==> config.mk <==
export PLATFORM = ihp-sg13g2
export DESIGN_NAME = cfg_ram_ctrl
export DESIGN_NICKNAME = d
export VERILOG_FILES = /design/src/rtl/cfg_ram_ctrl_pkg.sv /design/src/rtl/cfg_ram_arb.sv /design/src/rtl/cfg_ram_ctrl.sv
export SDC_FILE = /design/constraint.sdc
export NUM_CORES = 1
export LEC_CHECK = 0
export BUFFER_PORTS_ARGS = -buffer_cell sg13g2_buf_2
export CAP_MARGIN = 20
export CELL_PAD_IN_SITES_DETAIL_PLACEMENT = 1
export CELL_PAD_IN_SITES_GLOBAL_PLACEMENT = 1
export CORE_ASPECT_RATIO = 0.6
export CORE_UTILIZATION = 32
export CTS_BUF_LIST = sg13g2_buf_16
export CTS_CLUSTER_SIZE = 8
export DETAILED_ROUTE_END_ITERATION = 8
export PLACE_DENSITY_LB_ADDON = 0.1
export SKIP_LAST_GASP = 1
export SLEW_MARGIN = 15
export SYNTH_ARGS = -nofsm -noshare
export SYNTH_HDL_FRONTEND = slang
export SYNTH_SLANG_ARGS = --single-unit
==> constraint.sdc <==
create_clock -name clk -period 1.2 [get_ports clk]
set_clock_uncertainty 0.2 [all_clocks]
set_input_delay 0.12 -clock clk [delete_from_list [all_inputs] [get_ports clk]]
set_output_delay 0.12 -clock clk [all_outputs]
set_load 0.01 [all_outputs]
==> src/rtl/cfg_ram_ctrl_pkg.sv <==
// Shared types, constants and select helpers for the cfg_ram bank controller.
package cfg_ram_ctrl_pkg;

  localparam int SEL_WIDTH = 8;

  typedef enum logic [1:0] {
    ST_IDLE    = 2'd0,
    ST_RD_WAIT = 2'd1,
    ST_RSP     = 2'd2
  } host_state_e;

  // Slice idx of ram_dout_bus belongs to the RAM addressed by sel.
  function automatic logic slice_hit(input logic [SEL_WIDTH-1:0] sel, input int idx);
    return (int'(sel) == idx);
  endfunction

  function automatic logic sel_in_range(input logic [SEL_WIDTH-1:0] sel, input int num_ram);
    return (int'(sel) < num_ram);
  endfunction

endpackage

==> src/rtl/cfg_ram_arb.sv <==
// Grant logic for the shared RAM port: lookups win unless the host has starved too long.
module cfg_ram_arb #(
  parameter int STARVE_LIMIT = 8
) (
  input  logic clk,
  input  logic rst,
  input  logic lk_valid,
  input  logic cfg_valid,
  input  logic host_idle,
  output logic grant_lk,
  output logic grant_cfg,
  output logic force_grant
);

  localparam int CNT_W = $clog2(STARVE_LIMIT + 1);

  logic [CNT_W-1:0] cnt_q;
  logic [CNT_W-1:0] cnt_d;
  logic             force_s;

  assign force_s     = (cnt_q == CNT_W'(STARVE_LIMIT)) & cfg_valid & host_idle;
  assign grant_lk    = lk_valid & ~force_s;
  assign grant_cfg   = cfg_valid & host_idle & (~lk_valid | force_s);
  assign force_grant = force_s;

  // Count consecutive idle cycles in which a pending host request lost to a lookup.
  always_comb begin
    cnt_d = cnt_q;
    if (grant_cfg || !cfg_valid) begin
      cnt_d = '0;
    end else if (host_idle && lk_valid) begin
      cnt_d = cnt_q + CNT_W'(1);
    end else begin
      cnt_d = cnt_q;
    end
  end

  always_ff @(posedge clk or negedge rst) begin
    if (!rst) begin
      cnt_q <= '0;
    end else begin
      cnt_q <= cnt_d;
    end
  end

endmodule

==> src/rtl/cfg_ram_ctrl.sv <==
// Shares the cfg_ram bank address port between parser lookups and host config
// writes/readbacks; owns the readback FSM and response registers.
module cfg_ram_ctrl
  import cfg_ram_ctrl_pkg::*;
#(
  parameter int ADDR_WIDTH   = 4,
  parameter int DATA_WIDTH   = 32,
  parameter int NUM_RAM      = 4,
  parameter int STARVE_LIMIT = 8
) (
  input  logic                          clk,
  input  logic                          rst,
  input  logic                          lk_valid,
  output logic                          lk_ready,
  input  logic [SEL_WIDTH-1:0]          lk_sel,
  input  logic [ADDR_WIDTH-1:0]         lk_addr,
  output logic                          lk_rvalid,
  output logic [DATA_WIDTH-1:0]         lk_rdata,
  input  logic                          cfg_valid,
  output logic                          cfg_ready,
  input  logic                          cfg_we,
  input  logic [SEL_WIDTH-1:0]          cfg_sel,
  input  logic [ADDR_WIDTH-1:0]         cfg_addr,
  input  logic [DATA_WIDTH-1:0]         cfg_wdata,
  output logic                          cfg_rvalid,
  input  logic                          cfg_rready,
  output logic [DATA_WIDTH-1:0]         cfg_rdata,
  output logic                          cfg_err,
  output logic [ADDR_WIDTH-1:0]         ram_addr,
  output logic [SEL_WIDTH-1:0]          ram_sel,
  output logic                          ram_wr_en,
  output logic [DATA_WIDTH-1:0]         ram_din,
  input  logic [NUM_RAM*DATA_WIDTH-1:0] ram_dout_bus
);

  host_state_e           state_q;
  host_state_e           state_d;
  logic                  grant_lk_s;
  logic                  grant_cfg_s;
  logic                  force_s;
  logic                  host_idle_s;
  logic                  cfg_rvalid_s;
  logic                  cfg_sel_ok_s;
  logic                  lk_rvalid_q;
  logic [SEL_WIDTH-1:0]  lk_sel_q;
  logic [SEL_WIDTH-1:0]  cfg_sel_q;
  logic [DATA_WIDTH-1:0] cfg_rdata_q;
  logic                  cfg_err_q;
  logic [DATA_WIDTH-1:0] lk_rdata_s;
  logic [DATA_WIDTH-1:0] cfg_slice_s;
  logic [ADDR_WIDTH-1:0] ram_addr_s;
  logic [SEL_WIDTH-1:0]  ram_sel_s;
  logic [DATA_WIDTH-1:0] ram_din_s;
  logic                  ram_wr_en_s;

  assign cfg_sel_ok_s = sel_in_range(cfg_sel, NUM_RAM);

  cfg_ram_arb #(
    .STARVE_LIMIT(STARVE_LIMIT)
  ) u_arb (
    .clk        (clk),
    .rst        (rst),
    .lk_valid   (lk_valid),
    .cfg_valid  (cfg_valid),
    .host_idle  (host_idle_s),
    .grant_lk   (grant_lk_s),
    .grant_cfg  (grant_cfg_s),
    .force_grant(force_s)
  );

  // Drive the shared bus from whichever request holds the grant this cycle.
  always_comb begin
    ram_addr_s  = '0;
    ram_sel_s   = '0;
    ram_din_s   = '0;
    ram_wr_en_s = 1'b0;
    if (grant_lk_s) begin
      ram_addr_s = lk_addr;
      ram_sel_s  = lk_sel;
    end else if (grant_cfg_s) begin
      ram_addr_s  = cfg_addr;
      ram_sel_s   = cfg_sel;
      ram_din_s   = cfg_wdata;
      ram_wr_en_s = cfg_we & cfg_sel_ok_s;
    end else begin
      ram_addr_s  = '0;
      ram_sel_s   = '0;
      ram_din_s   = '0;
      ram_wr_en_s = 1'b0;
    end
  end

  // Out-of-range selects hit no slice and therefore read as zero.
  always_comb begin
    lk_rdata_s  = '0;
    cfg_slice_s = '0;
    for (int i = 0; i < NUM_RAM; i++) begin
      lk_rdata_s  = lk_rdata_s  | ({DATA_WIDTH{slice_hit(lk_sel_q, i)}}  & ram_dout_bus[i*DATA_WIDTH +: DATA_WIDTH]);
      cfg_slice_s = cfg_slice_s | ({DATA_WIDTH{slice_hit(cfg_sel_q, i)}} & ram_dout_bus[i*DATA_WIDTH +: DATA_WIDTH]);
    end
  end

  always_ff @(posedge clk or negedge rst) begin
    if (!rst) begin
      state_q <= ST_IDLE;
    end else begin
      state_q <= state_d;
    end
  end

  always_comb begin
    state_d = state_q;
    case (state_q)
      ST_IDLE: begin
        if (grant_cfg_s && !cfg_we && cfg_sel_ok_s) begin
          state_d = ST_RD_WAIT;
        end else begin
          state_d = ST_IDLE;
        end
      end
      ST_RD_WAIT: state_d = ST_RSP;
      ST_RSP: begin
        if (cfg_rready) begin
          state_d = ST_IDLE;
        end else begin
          state_d = ST_RSP;
        end
      end
      default: state_d = ST_IDLE;
    endcase
  end

  always_comb begin
    host_idle_s  = 1'b0;
    cfg_rvalid_s = 1'b0;
    case (state_q)
      ST_IDLE: host_idle_s  = 1'b1;
      ST_RSP:  cfg_rvalid_s = 1'b1;
      default: begin
        host_idle_s  = 1'b0;
        cfg_rvalid_s = 1'b0;
      end
    endcase
  end

  // Lookup data always follows its grant by exactly one cycle.
  always_ff @(posedge clk or negedge rst) begin
    if (!rst) begin
      lk_rvalid_q <= 1'b0;
      lk_sel_q    <= '0;
    end else begin
      lk_rvalid_q <= grant_lk_s;
      if (grant_lk_s) begin
        lk_sel_q <= lk_sel;
      end
    end
  end

  // The RAM output still reflects the host read during RD_WAIT, even if a lookup is issued then.
  always_ff @(posedge clk or negedge rst) begin
    if (!rst) begin
      cfg_sel_q   <= '0;
      cfg_rdata_q <= '0;
      cfg_err_q   <= 1'b0;
    end else begin
      cfg_err_q <= grant_cfg_s & ~cfg_sel_ok_s;
      if (grant_cfg_s) begin
        cfg_sel_q <= cfg_sel;
      end
      if (state_q == ST_RD_WAIT) begin
        cfg_rdata_q <= cfg_slice_s;
      end
    end
  end

  assign lk_ready   = ~force_s;
  assign cfg_ready  = host_idle_s & (~lk_valid | force_s);
  assign lk_rvalid  = lk_rvalid_q;
  assign lk_rdata   = lk_rdata_s;
  assign cfg_rvalid = cfg_rvalid_s;
  assign cfg_rdata  = cfg_rdata_q;
  assign cfg_err    = cfg_err_q;
  assign ram_addr   = ram_addr_s;
  assign ram_sel    = ram_sel_s;
  assign ram_wr_en  = ram_wr_en_s;
  assign ram_din    = ram_din_s;

endmodule

# Word-level counts from Yosys, hierarchy flattened
# Cells that the tools add are included.
# Widths: inputs -> output; s select.
# totals
regBits,56
inputBits,190
word_cells,69
out_inout_bits,114
# op_classes
reduce_logical,10
n_lt_le_gt_ge,1
n_eq_ne,9
addsub,1
bitwise_logic,26
muxes,15
# ops
operator,count
$and 32x32->32,8
$or 32x32->32,6
$mux 32,2
$eq 8x3->1 const B,4
$eq 8x2->1 const B,2
$logic_not 8->1,2
$mux 4,4
$mux 8,2
$and 1x1->1,8
$lt 8x3->1 const B,1
$pmux 2 s3,1
$mux 1,5
$add 4x1->4 const B,1
$eq 4x4->1 const B,1
$logic_and 1x1->1,3
$not 1->1,3
$eq 2x1->1 const B,1
$eq 2x2->1 const B,1
$logic_not 1->1,2
$logic_not 2->1,1
$mux 2,1
$reduce_bool 2->1,1
$logic_or 1x1->1,1
$or 1x1->1,1

# Depth between registers and ports, before layout
# Gate-level depths: netlist of the first run.
# depth
ltp_word,9
mapped_depth,7
mapped_depth_nobuf,4

# Hierarchy
# A second synthesis of the first run with hierarchy kept.
# unflattened
cells_unflattened,383
hier_area_um2,7799.8
# modules_own_cells
mod,instances,cells_each,seq_area_each_um2,area_per_inst_um2
cfg_ram_ctrl,1,349,2547.4,7308.1
cfg_ram_arb,1,34,196.0,491.7

# Worst setup path before layout of the first run
# No wires, ideal clock.
# synth_timing
path_kind,reg-to-reg
startpoint,reg u_arb.cnt_q[3]
endpoint,reg cfg_sel_q[1]
n_path_buf,1
arrival_ps,949
path_slack_ps,-70
path_stages_with_launch,6
synth_period_minus_slack_ps,1270
setup_ps,122
cell_sequence,dfrbpq_1 nor2b_2 a21oi_2 nor3_2 buf_8 mux2_1
# synth_between
elab_chain_cells,5
# synth_lines
item,line,text
start: declaration,cfg_ram_arb.sv:17,logic [CNT_W-1:0] cnt_q;
start signal: assignment,cfg_ram_arb.sv:42,cnt_q <= cnt_d;
$eq 4x4->1,cfg_ram_arb.sv:21,assign force_s = (cnt_q == CNT_W'(STARVE_LIMIT)) & cfg_valid & host_idle;
$and 1x1->1 (2 in series),cfg_ram_arb.sv:21,
$or 1x1->1,cfg_ram_arb.sv:23,assign grant_cfg = cfg_valid & host_idle & (~lk_valid | force_s);
$and 1x1->1,cfg_ram_arb.sv:23,
end signal: assignment,cfg_ram_ctrl.sv:168,cfg_sel_q <= cfg_sel;
end: declaration,cfg_ram_ctrl.sv:46,logic [SEL_WIDTH-1:0] cfg_sel_q;
# Every way passes these cells.
# A chain may end at the register's enable or synchronous reset.

# Final worst setup path of the first run
# layout_timing
startpoint,reg u_arb.cnt_q[3]
endpoint,out ram_sel[5]
# layout_between
elab_chain_cells,7
elab_cells_between_ends,9
cone_classes,1 x eq/ne; 2 x mux; 6 x bitwise
# layout_lines
item,line,text
$eq 4x4->1 *,cfg_ram_arb.sv:21,
$and 1x1->1 * (2 in series),cfg_ram_arb.sv:21,
$or 1x1->1,cfg_ram_arb.sv:23,
$and 1x1->1,cfg_ram_arb.sv:23,
$mux 8,cfg_ram_ctrl.sv:80,end else if (grant_cfg_s) begin
$mux 8 *,cfg_ram_ctrl.sv:77,if (grant_lk_s) begin
end: declaration,cfg_ram_ctrl.sv:30,"output logic [SEL_WIDTH-1:0] ram_sel,"
# Mark *: on every way between the ends. The rest lies on a longest branch, timed or not.

==> summary.txt, run 1 <==
category of the worst setup path launch point: flop
post-synthesis instance total: 387
vias in the first global route: 5249
clock root buffer: buf_16
aggregate global routing overflow: 0
global-route wire length before repair: 40500 um
initial antenna violation count: 0
most used cells in the layout excluding fill and tap cells: buf_2, mux4_1, buf_1, inv_1, dfrbpq_1
count of different cell masters after synthesis: 30
Worst-path clk slew: 0.02 ns
number of H-tree levels: 3
die outline height: 157 um
remaining max-slew budget at the tightest pin: 90.8%
non-filler cells in the finished layout: 816
leakage: 710 nW
length of routed Metal3 wiring: 12400 um
count of TritonRoute iterations in the first routing pass: 4
share of final-layout standard cells stronger than drive strength 1: 53.3%
effective utilization at floorplan: 33.3%
number of core rows: 31
share of synthesized area occupied by flip-flops and latches: 34.8%
Worst Setup Path Type: flop to primary output
number of design-rule violations left by the first detailed-router iteration: 163
layout overhead on the synthesized area: 67.3%
required time of the critical path: 0.88 ns
worst min-delay path class: input pin to async pin
critical path, cell by cell: nor2b_2 > a21oi_2 > buf_1 > nand3b_1 > buf_4 > buf_8 > o21ai_1 > buf_2
final worst path period need: 1.55 ns
amount of wire on Metal4 after detailed routing: 178 um
MaxCap Viol Count: 0
tightest hold margin: 0.0265 ns
cell area after synthesis: 7880 um2
final hold viol count: 0
count of warnings emitted by yosys: 1
violations in the final reports: negative setup slack
Vias per Instance: 5.58
Slew @ Worst Pin: 0.231 ns
DRC violations left: 0
setup repair after global routing missed its margin: true
register bit count reported by yosys: 56
Cell Pwr Density: 464 nW/um2
core footprint: 23700 um2
total half-perimeter wirelength after legalization and detailed placement: 24200 um
antenna violation net count after detailed routing: 0
Critical Path Max Stage Delay: 0.18 ns
critical-path cell with the highest stage delay: dfrbpq_2
run status: complete, but fails checks
Avg WL per Cell: 35.2 um
Setup violations, final: 131
most common cell after layout, fill and taps aside: buf_2
Critical Path End Type: primary output
number of buffers added by the clock tree synthesis step: 9
final setup margin: -0.350 ns
net total in the final layout: 1001
number of ports placed on the die boundary: 304
CTS tree: done
sum of internal, switching and leakage power: 6.12 mW
Data arrival, critical path: 1.23 ns
largest net degree at the start of global routing: 9
Synthesized Nets: 577
post-detailed-routing wire length: 28700 um
sinks on the clock net: 56
GR Util All Layers: 9.65%
gpl congestion: 0.547
number of max-fanout violations in the final report: 0
Max Fclk: 645 MHz
Mapped Avg Cell Area: 20.4 um2
tap cells: 0
number of vias in the routed layout: 4552
top fanout value on the critical path: 8
Max VDD drop: 5400 uV
Die X: 238 um
maximum clock path buffer count: 2
clock insertion delay at the later pin of the skew report: 0.16 ns
Fill cells: 1531
final max-slew violation count: 0
post-route fraction of the period consumed by the critical path: 129%
routed length on Metal2: 16100 um
IO Port Bufs: 303
die footprint: 37200 um2
instance count after placement with tap cells included: 748
antenna diode count: 0
registers in the layout, summed over array words and instances (netlist names):
| register | flops |
|---|---|
| cfg_err | 1 |
| cfg_sel_q | 8 |
| state_q | 2 |
| u_arb.cnt_q | 4 |
| lk_sel_q | 8 |
| lk_rvalid | 1 |
| cfg_rdata | 32 |
worst paths after layout:
path	depth (start not counted)	startpoint	to	slack, ns
max	8	u_arb.cnt_q[3]	ram_sel[5]	-0.35
min	1	rst	lk_sel_q[1]	0.03
max reg2reg	8	u_arb.cnt_q[3]	lk_sel_q[3]	-0.25
min reg2reg	2	cfg_rdata[5]	cfg_rdata[5]	0.11
max in group asynchronous	2	rst	cfg_rdata[29]	0.47
min in group clk	3	cfg_sel[4]	cfg_sel_q[4]	0.07
through the flow:
step	setup TNS [ns]	worst slack (ns)	cell area, um2	util (%)
finish	-21.28	-0.350	13200	55.7
global placement	-6.77	-0.189	11200	47.4
global route	-30.10	-0.414	13200	55.7
CTS	-21.26	-0.348	12700	53.8
detailed placement	-9.57	-0.201	11200	47.5
floorplan	-1.69	-0.0690	7880	-
power by group:
| part | switching [mW] | internal (mW) |
|---|---|---|
| Combinational | 0.597 | 1.22 |
| Clock | 0.540 | 1.11 |
| Sequential | 0.0374 | 2.61 |
worst max-delay path, delay by kind of cell (launching register included):
family | cells | cell delay [ns]
AO/OA/AOI/OAI | 2 | 0.19
AND/OR/NAND/NOR | 2 | 0.28
flip-flops | 1 | 0.18
buffers and inverters | 4 | 0.42
cell type report:
type                    count  area, um2  share of cell area, %
multi-input cells         244       4470                   33.9
clock inverters             7       38.1                  0.289
flip-flops and latches     56       2750                   20.9
clock buffers               9        408                   3.10
repair buffers            451       5240                   39.7
inverters                  49        267                   2.02
per-layer routing:
metal   share of wire [%]  track usage [%]  vias up
Metal1                  -                -     2383
Metal2                 56             23.7     2131
Metal3                 43             15.7       38
Metal4               0.62                0        0
Metal5                  0                0        -
what timing repair did:
action,4_1_cts,5_1_grt
gates resized for setup,75,45
endpoints found under the setup margin,122,131
setup buffers,25,17
hold endpoints to repair,17,0
pin swaps,14,10
hold buffers,17,0
cells in the mapped netlist:
master,n,share of area (%)
nand4_1,2,0.28
nand3_1,15,1.7
and2_1,36,4.1
nor2_2,1,0.14
nand2b_1,3,0.35
buf_4,5,0.92
nor2b_1,34,3.9
a21oi_1,2,0.23
mux4_1,64,31
nor2_1,4,0.37
or2_1,1,0.12
or4_2,1,0.21
mux2_2,1,0.25
dfrbpq_1,56,35
mux2_1,15,3.5
inv_1,49,3.4
nor3_2,1,0.21
buf_8,13,3.9
buf_1,8,0.74
nand2_1,4,0.37
buf_2,12,1.4
a22oi_1,33,4.5
a21oi_2,1,0.18
nor4_2,1,0.28
a221oi_1,1,0.18
nor3_1,3,0.35
nor4_1,3,0.41
nand3b_1,1,0.16
o21ai_1,16,1.8
nor2b_2,1,0.16
logic make-up (layout without fill, tap and decap cells):
group / Yosys count / after routing / synth area share, %
AO/OA/AOI/OAI: 53 / 53 / 6.99
buffers and inverters: 87 / 516 / 10.3
flip-flops: 56 / 56 / 34.8
multiplexers: 80 / 80 / 34.7
AND/OR/NAND/NOR: 111 / 111 / 13.2
No activity file was read; power rests on OpenSTA's default activity.
==> inputs of run 2 (changes only) <==
- ABC_AREA: unset -> 1
- CORE_UTILIZATION: 32 -> 31
- CTS_CLUSTER_SIZE: 8 -> unset
==> summary.txt, run 2 <==
run status: complete, but fails checks (unchanged)
violations in the final reports: negative setup slack (unchanged)
share of final-layout standard cells stronger than drive strength 1: 47.4% (was 53.3%)
count of TritonRoute iterations in the first routing pass: 5 (was 4)
Die X: 266 um (was 238 um)
remaining max-slew budget at the tightest pin: 92.6% (was 90.8%)
Avg WL per Cell: 28.3 um (was 35.2 um)
layout overhead on the synthesized area: 68.8% (was 67.3%)
setup repair after global routing missed its margin: true (unchanged)
Vias per Instance: 5.17 (was 5.58)
core footprint: 31400 um2 (was 23700 um2)
DRC violations left: 0 (unchanged)
number of vias in the routed layout: 7171 (was 4552)
Worst Setup Path Type: flop to primary output (unchanged)
antenna diode count: 0 (unchanged)
share of synthesized area occupied by flip-flops and latches: 27.5% (was 34.8%)
clock root buffer: buf_16 (unchanged)
cell area after synthesis: 9960 um2 (was 7880 um2)
GR Util All Layers: 10.8% (was 9.65%)
number of design-rule violations left by the first detailed-router iteration: 260 (was 163)
die outline height: 174 um (was 157 um)
final core area utilization: 53.5% (was 55.7%)
category of the worst setup path launch point: flop (unchanged)
maximum clock path buffer count: 2 (unchanged)
Commonest cells post-synth: inv_1, nand3_1, nor2_1 (was mux4_1, dfrbpq_1, inv_1)
library cell occupying the most area in the post-synthesis netlist: dfrbpq_1 (unchanged)
Setup violations, final: 117 (was 131)
largest net degree at the start of global routing: 9 (unchanged)
global-route wire length before repair: 58600 um (was 40500 um)
number of ports placed on the die boundary: 304 (unchanged)
most common cell after layout, fill and taps aside: buf_2 (unchanged)
Synthesized Nets: 1111 (was 577)
sinks on the clock net: 56 (unchanged)
effective utilization at floorplan: 31.7% (was 33.3%)
Slew @ Worst Pin: 0.186 ns (was 0.231 ns)
routed length on Metal2: 22500 um (was 16100 um)
Max Fclk: 665 MHz (was 645 MHz)
number of core rows: 36 (was 31)
leakage: 903 nW (was 710 nW)
final worst path period need: 1.50 ns (was 1.55 ns)
top fanout value on the critical path: 8 (unchanged)
clock insertion delay at the later pin of the skew report: 0.17 ns (was 0.16 ns)
cells taking the most area after synthesis: dfrbpq_1, nand3_1, nor3_1 (was dfrbpq_1, mux4_1, a22oi_1)
CTS tree: done (unchanged)
Data arrival, critical path: 1.18 ns (was 1.23 ns)
gpl congestion: 0.541 (was 0.547)
length of routed Metal3 wiring: 16300 um (was 12400 um)
ys flop type: dfrbpq_1 (unchanged)
final hold viol count: 0 (unchanged)
tap cells: 0 (unchanged)
Max VDD drop: 6590 uV (was 5400 uV)
count of different cell masters after synthesis: 24 (was 30)
die footprint: 46300 um2 (was 37200 um2)
Mapped Avg Cell Area: 10.8 um2 (was 20.4 um2)
post-route fraction of the period consumed by the critical path: 125% (was 129%)
worst min-delay path class: input pin to flop (was input pin to async pin)
max reg flops: 32 (unchanged)
number of max-fanout violations in the final report: 0 (unchanged)
most numerous cell in the Yosys netlist: inv_1 (was mux4_1)
amount of wire on Metal4 after detailed routing: 290 um (was 178 um)
aggregate global routing overflow: 0 (unchanged)
register bit count reported by yosys: 56 (unchanged)
total half-perimeter wirelength after legalization and detailed placement: 32000 um (was 24200 um)
number of H-tree levels: 3 (unchanged)
MaxCap Viol Count: 0 (unchanged)
Setup TNS: -22.54 ns (was -21.28 ns)
most used cells in the layout excluding fill and tap cells: buf_2, inv_1, nand3_1, nor3_2, nor2_1 (was buf_2, mux4_1, buf_1, inv_1, dfrbpq_1)
post-detailed-routing wire length: 39200 um (was 28700 um)
top-area cell type share of the netlist area: 27.5% (was 34.8%)
net total in the final layout: 1571 (was 1001)
required time of the critical path: 0.88 ns (about the same)
IO Port Bufs: 303 (unchanged)
initial antenna violation count: 0 (unchanged)
tightest hold margin: 0.00264 ns (was 0.0265 ns)
final max-slew violation count: 0 (unchanged)
count of warnings emitted by yosys: 1 (unchanged)
Worst-path clk slew: 0.03 ns (was 0.02 ns)
Critical Path End Type: primary output (unchanged)
final setup margin: -0.305 ns (was -0.350 ns)
Cell Pwr Density: 383 nW/um2 (was 464 nW/um2)
number of buffers added by the clock tree synthesis step: 9 (unchanged)
antenna violation net count after detailed routing: 0 (unchanged)
post-synthesis instance total: 921 (was 387)
vias in the first global route: 8039 (was 5249)
==> run 2: final cells by class <==
class,count,area [um2]
fillers,2368,14600
multi-input cells,649,6720
repair buffers,515,6060
flip-flops and latches,56,2750
inverters,150,831
clock buffers,9,408
clock inverters,7,38.1
==> run 2: worst paths after layout <==
check                              start       endpoint  slack (ns)  cells past startpoint
max                          lk_sel_q[6]    lk_rdata[4]       -0.30                      8
min                            lk_sel[6]    lk_sel_q[6]       0.003                      4
max reg2reg                   state_q[0]   cfg_sel_q[5]       -0.20                     14
min reg2reg                cfg_rdata[22]  cfg_rdata[22]        0.15                      2
max in group asynchronous            rst  cfg_rdata[20]        0.51                      3
min in group asynchronous            rst    lk_sel_q[3]        0.03                      1
==> run 2: through the flow <==
step                area (um2)  total power, mW  cells  setup WS, ns
global placement         14300             4.37   1345        -0.185
CTS                      16300             6.37   1382        -0.320
finish                   16800             6.45   1386        -0.305
global route             16800             6.72   1386        -0.408
detailed placement       14300             4.39   1345        -0.231
floorplan                 9970             3.41    921       -0.0272
==> run 2: power breakdown <==
group	internal, mW	total (mW)	switching [mW]
clock network	1.11	1.73	0.618
registers	2.71	2.77	0.0582
logic	1.03	1.95	0.919
total	4.85	6.45	1.60
==> run 2: worst max-delay path: stages, from the launching register on <==
cell      delay (ns)
dfrbpq_2        0.18
nor4_2          0.20
nand2_2         0.12
buf_8           0.14
buf_8           0.09
nor3_2          0.08
nor2_1          0.05
nand2_1         0.06
buf_2           0.09
==> run 2: cell families (layout without fill, tap and decap cells) <==
family                 after synthesis  count (layout)  share of synthesized area (%)
buffers and inverters              216             681                           15.8
flip-flops                          56              56                           27.5
XOR/XNOR                             2               2                          0.291
AO/OA/AOI/OAI                       15              15                           1.37
AND/OR/NAND/NOR                    632             632                           55.0
==> run 2: layer usage <==
layer	vias to the layer above	track usage (%)	share of wire [%]
Metal4	0	0.0187	0.74
Metal1	3837	-	-
Metal5	-	0	0
Metal2	3280	27.3	58
Metal3	54	16.9	42
==> run 2: timing repair <==
item / in CTS / in global routing
hold buffers: 5 / 0
pin swaps: 31 / 29
endpoints found under the hold margin: 5 / 0
gates resized for setup: 208 / 62
setup buffers: 18 / 6
setup endpoints to repair: 126 / 128
==> inputs of run 3 (changes only) <==
- CELL_PAD_IN_SITES_DETAIL_PLACEMENT: 1 -> unset
- CELL_PAD_IN_SITES_GLOBAL_PLACEMENT: 1 -> unset
- CORE_UTILIZATION: 31 -> 45
==> summary.txt, run 3 (synthesized netlist as in run 2, its figures left out) <==
net total in the final layout: 1592 (was 1571)
length of routed Metal3 wiring: 16000 um (was 16300 um)
layout overhead on the synthesized area: 64.8% (was 68.8%)
depth of the most critical reg-to-reg path: 15 (was 14)
vias in the first global route: 7719 (was 8039)
sinks on the clock net: 56 (unchanged)
category of the worst setup path launch point: flop (unchanged)
end point of the critical path: ram_din[1] (was lk_rdata[4])
number of ports placed on the die boundary: 304 (unchanged)
Critical Path End Type: primary output (unchanged)
number of H-tree levels: 3 (unchanged)
Die X: 227 um (was 266 um)
Setup violations, final: 121 (was 117)
final setup margin: -0.338 ns (was -0.305 ns)
final worst path period need: 1.54 ns (was 1.50 ns)
worst reg2reg endpoint: cfg_sel_q[0] (was cfg_sel_q[5])
antenna violation net count after detailed routing: 0 (unchanged)
cell area after placement: 14400 um2 (was 14300 um2)
Worst-path clk slew: 0.02 ns (was 0.03 ns)
Avg WL per Cell: 24.2 um (was 28.3 um)
worst min-delay path class: input pin to flop (unchanged)
count of TritonRoute iterations in the first routing pass: 4 (was 5)
number of vias in the routed layout: 7424 (was 7171)
CTS tree: done (unchanged)
startpoint of the most critical setup path: state_q[1] (was lk_sel_q[6])
gpl congestion: 0.587 (was 0.541)
antenna diode count: 0 (unchanged)
remaining max-slew budget at the tightest pin: 91.8% (was 92.6%)
required time of the critical path: 0.88 ns (about the same)
non-filler cells in the finished layout: 1407 (was 1386)
register area: 2760 um2 (was 2750 um2)
final max-slew violation count: 0 (unchanged)
pre-CTS WS: -0.182 ns (was -0.231 ns)
share of final-layout standard cells stronger than drive strength 1: 42.1% (was 47.4%)
final hold viol count: 0 (unchanged)
amount of wire on Metal4 after detailed routing: 1030 um (was 290 um)
number of design-rule violations left by the first detailed-router iteration: 357 (was 260)
effective utilization at floorplan: 45.9% (was 31.7%)
MaxCap Viol Count: 0 (unchanged)
Slew @ Worst Pin: 0.207 ns (was 0.186 ns)
instance count after placement with tap cells included: 1348 (was 1345)
area taken by multi-input logic gates: 6150 um2 (was 6720 um2)
global-route wire length before repair: 50800 um (was 58600 um)
Max Fclk: 650 MHz (was 665 MHz)
clock root buffer: buf_16 (unchanged)
number of buffers added by the clock tree synthesis step: 9 (unchanged)
GR Util All Layers: 12.8% (was 10.8%)
Worst Setup Path Type: flop to primary output (unchanged)
total half-perimeter wirelength after legalization and detailed placement: 28000 um (was 32000 um)
top fanout value on the critical path: 4 (was 8)
post-route fraction of the period consumed by the critical path: 128% (was 125%)
run status: complete, but fails checks (unchanged)
start point of the worst hold path: lk_sel[4] (was lk_sel[6])
post-detailed-routing wire length: 34100 um (was 39200 um)
number of core rows: 30 (was 36)
aggregate global routing overflow: 0 (unchanged)
most used cells in the layout excluding fill and tap cells: buf_2, inv_1, nand3_1, nor2_1, buf_1 (was buf_2, inv_1, nand3_1, nor3_2, nor2_1)
max reg flops: 32 (unchanged)
core footprint: 21700 um2 (was 31400 um2)
IO Port Bufs: 303 (unchanged)
Max VDD drop: 18400 uV (was 6590 uV)
most common cell after layout, fill and taps aside: buf_2 (unchanged)
leakage: 481 nW (was 903 nW)
die footprint: 34100 um2 (was 46300 um2)
clock insertion delay at the later pin of the skew report: 0.17 ns (about the same)
largest net degree at the start of global routing: 9 (unchanged)
setup repair after global routing missed its margin: true (unchanged)
area of all placed cells without fillers: 16400 um2 (was 16800 um2)
Cell Pwr Density: 385 nW/um2 (was 383 nW/um2)
tap cells: 0 (unchanged)
maximum clock path buffer count: 2 (unchanged)
violations in the final reports: negative setup slack (unchanged)
die outline height: 150 um (was 174 um)
Vias per Instance: 5.28 (was 5.17)
number of max-fanout violations in the final report: 0 (unchanged)
Fill cells: 1036 (was 2368)
worst reg2reg startpoint: state_q[1] (was state_q[0])
routed length on Metal2: 17100 um (was 22500 um)
initial antenna violation count: 0 (unchanged)
sum of internal, switching and leakage power: 6.31 mW (was 6.45 mW)
worst reg-to-reg setup slack: -0.27 ns (was -0.20 ns)
final core area utilization: 75.6% (was 53.5%)
Data arrival, critical path: 1.22 ns (was 1.18 ns)
DRC violations left: 0 (unchanged)
## run 3: area by class of cell
type | instances | area share, %
clock buffer | 9 | 2.49
clock inverter | 7 | 0.232
inverter | 150 | 5.03
multi-input combinational | 649 | 37.5
sequential | 56 | 16.8
timing repair buffer | 536 | 37.9
## run 3: critical path: stages (launching register included)
cell and delay, ns:
dfrbpq_2 0.19, nor2_2 0.08, inv_2 0.04, nor2_2 0.06
nand2_2 0.06, nand2_2 0.04, nand2_2 0.06, inv_4 0.03
nand2_2 0.10, buf_1 0.11, buf_8 0.08, nor2b_1 0.09
buf_2 0.11
## run 3: report_power, final
part | total, mW | internal [mW] | switching (mW)
logic | 1.86 | 1.02 | 0.834
registers | 2.78 | 2.72 | 0.0604
clock network | 1.68 | 1.11 | 0.570
## run 3: layer usage
| layer | part of all wire (%) | GRT usage [%] | vias up |
|---|---|---|---|
| Metal1 | - | - | 3885 |
| Metal4 | 3.0 | 0 | 2 |
| Metal2 | 50 | 29.2 | 3327 |
| Metal5 | 0.059 | 0 | - |
| Metal3 | 47 | 22.6 | 210 |
## run 3: timing repair
item,in CTS,in global routing
setup endpoints to repair,119,132
gates resized for setup,84,83
hold buffers,8,0
pin swaps,13,19
endpoints found under the hold margin,10,0
setup buffers,29,16
## run 3: stage by stage
step,hold WS (ns),TNS [ns]
after global routing,0.00367,-37.05
after global placement,0.0526,-9.26
after floorplan,-0.0213,-0.831
after detailed placement,0.0521,-10.18
after CTS,0.00681,-23.67
final,0.00651,-24.55
## run 3: worst min path at each step
stage	endpoint	slack (ns)	cells past startpoint
after CTS	lk_sel_q[1]	0.007	4
after global routing	lk_sel_q[3]	0.004	4
after detailed placement	state_q[0]	0.05	2
final	lk_sel_q[4]	0.007	4
after global placement	state_q[0]	0.05	2
after floorplan	state_q[0]	-0.02	1
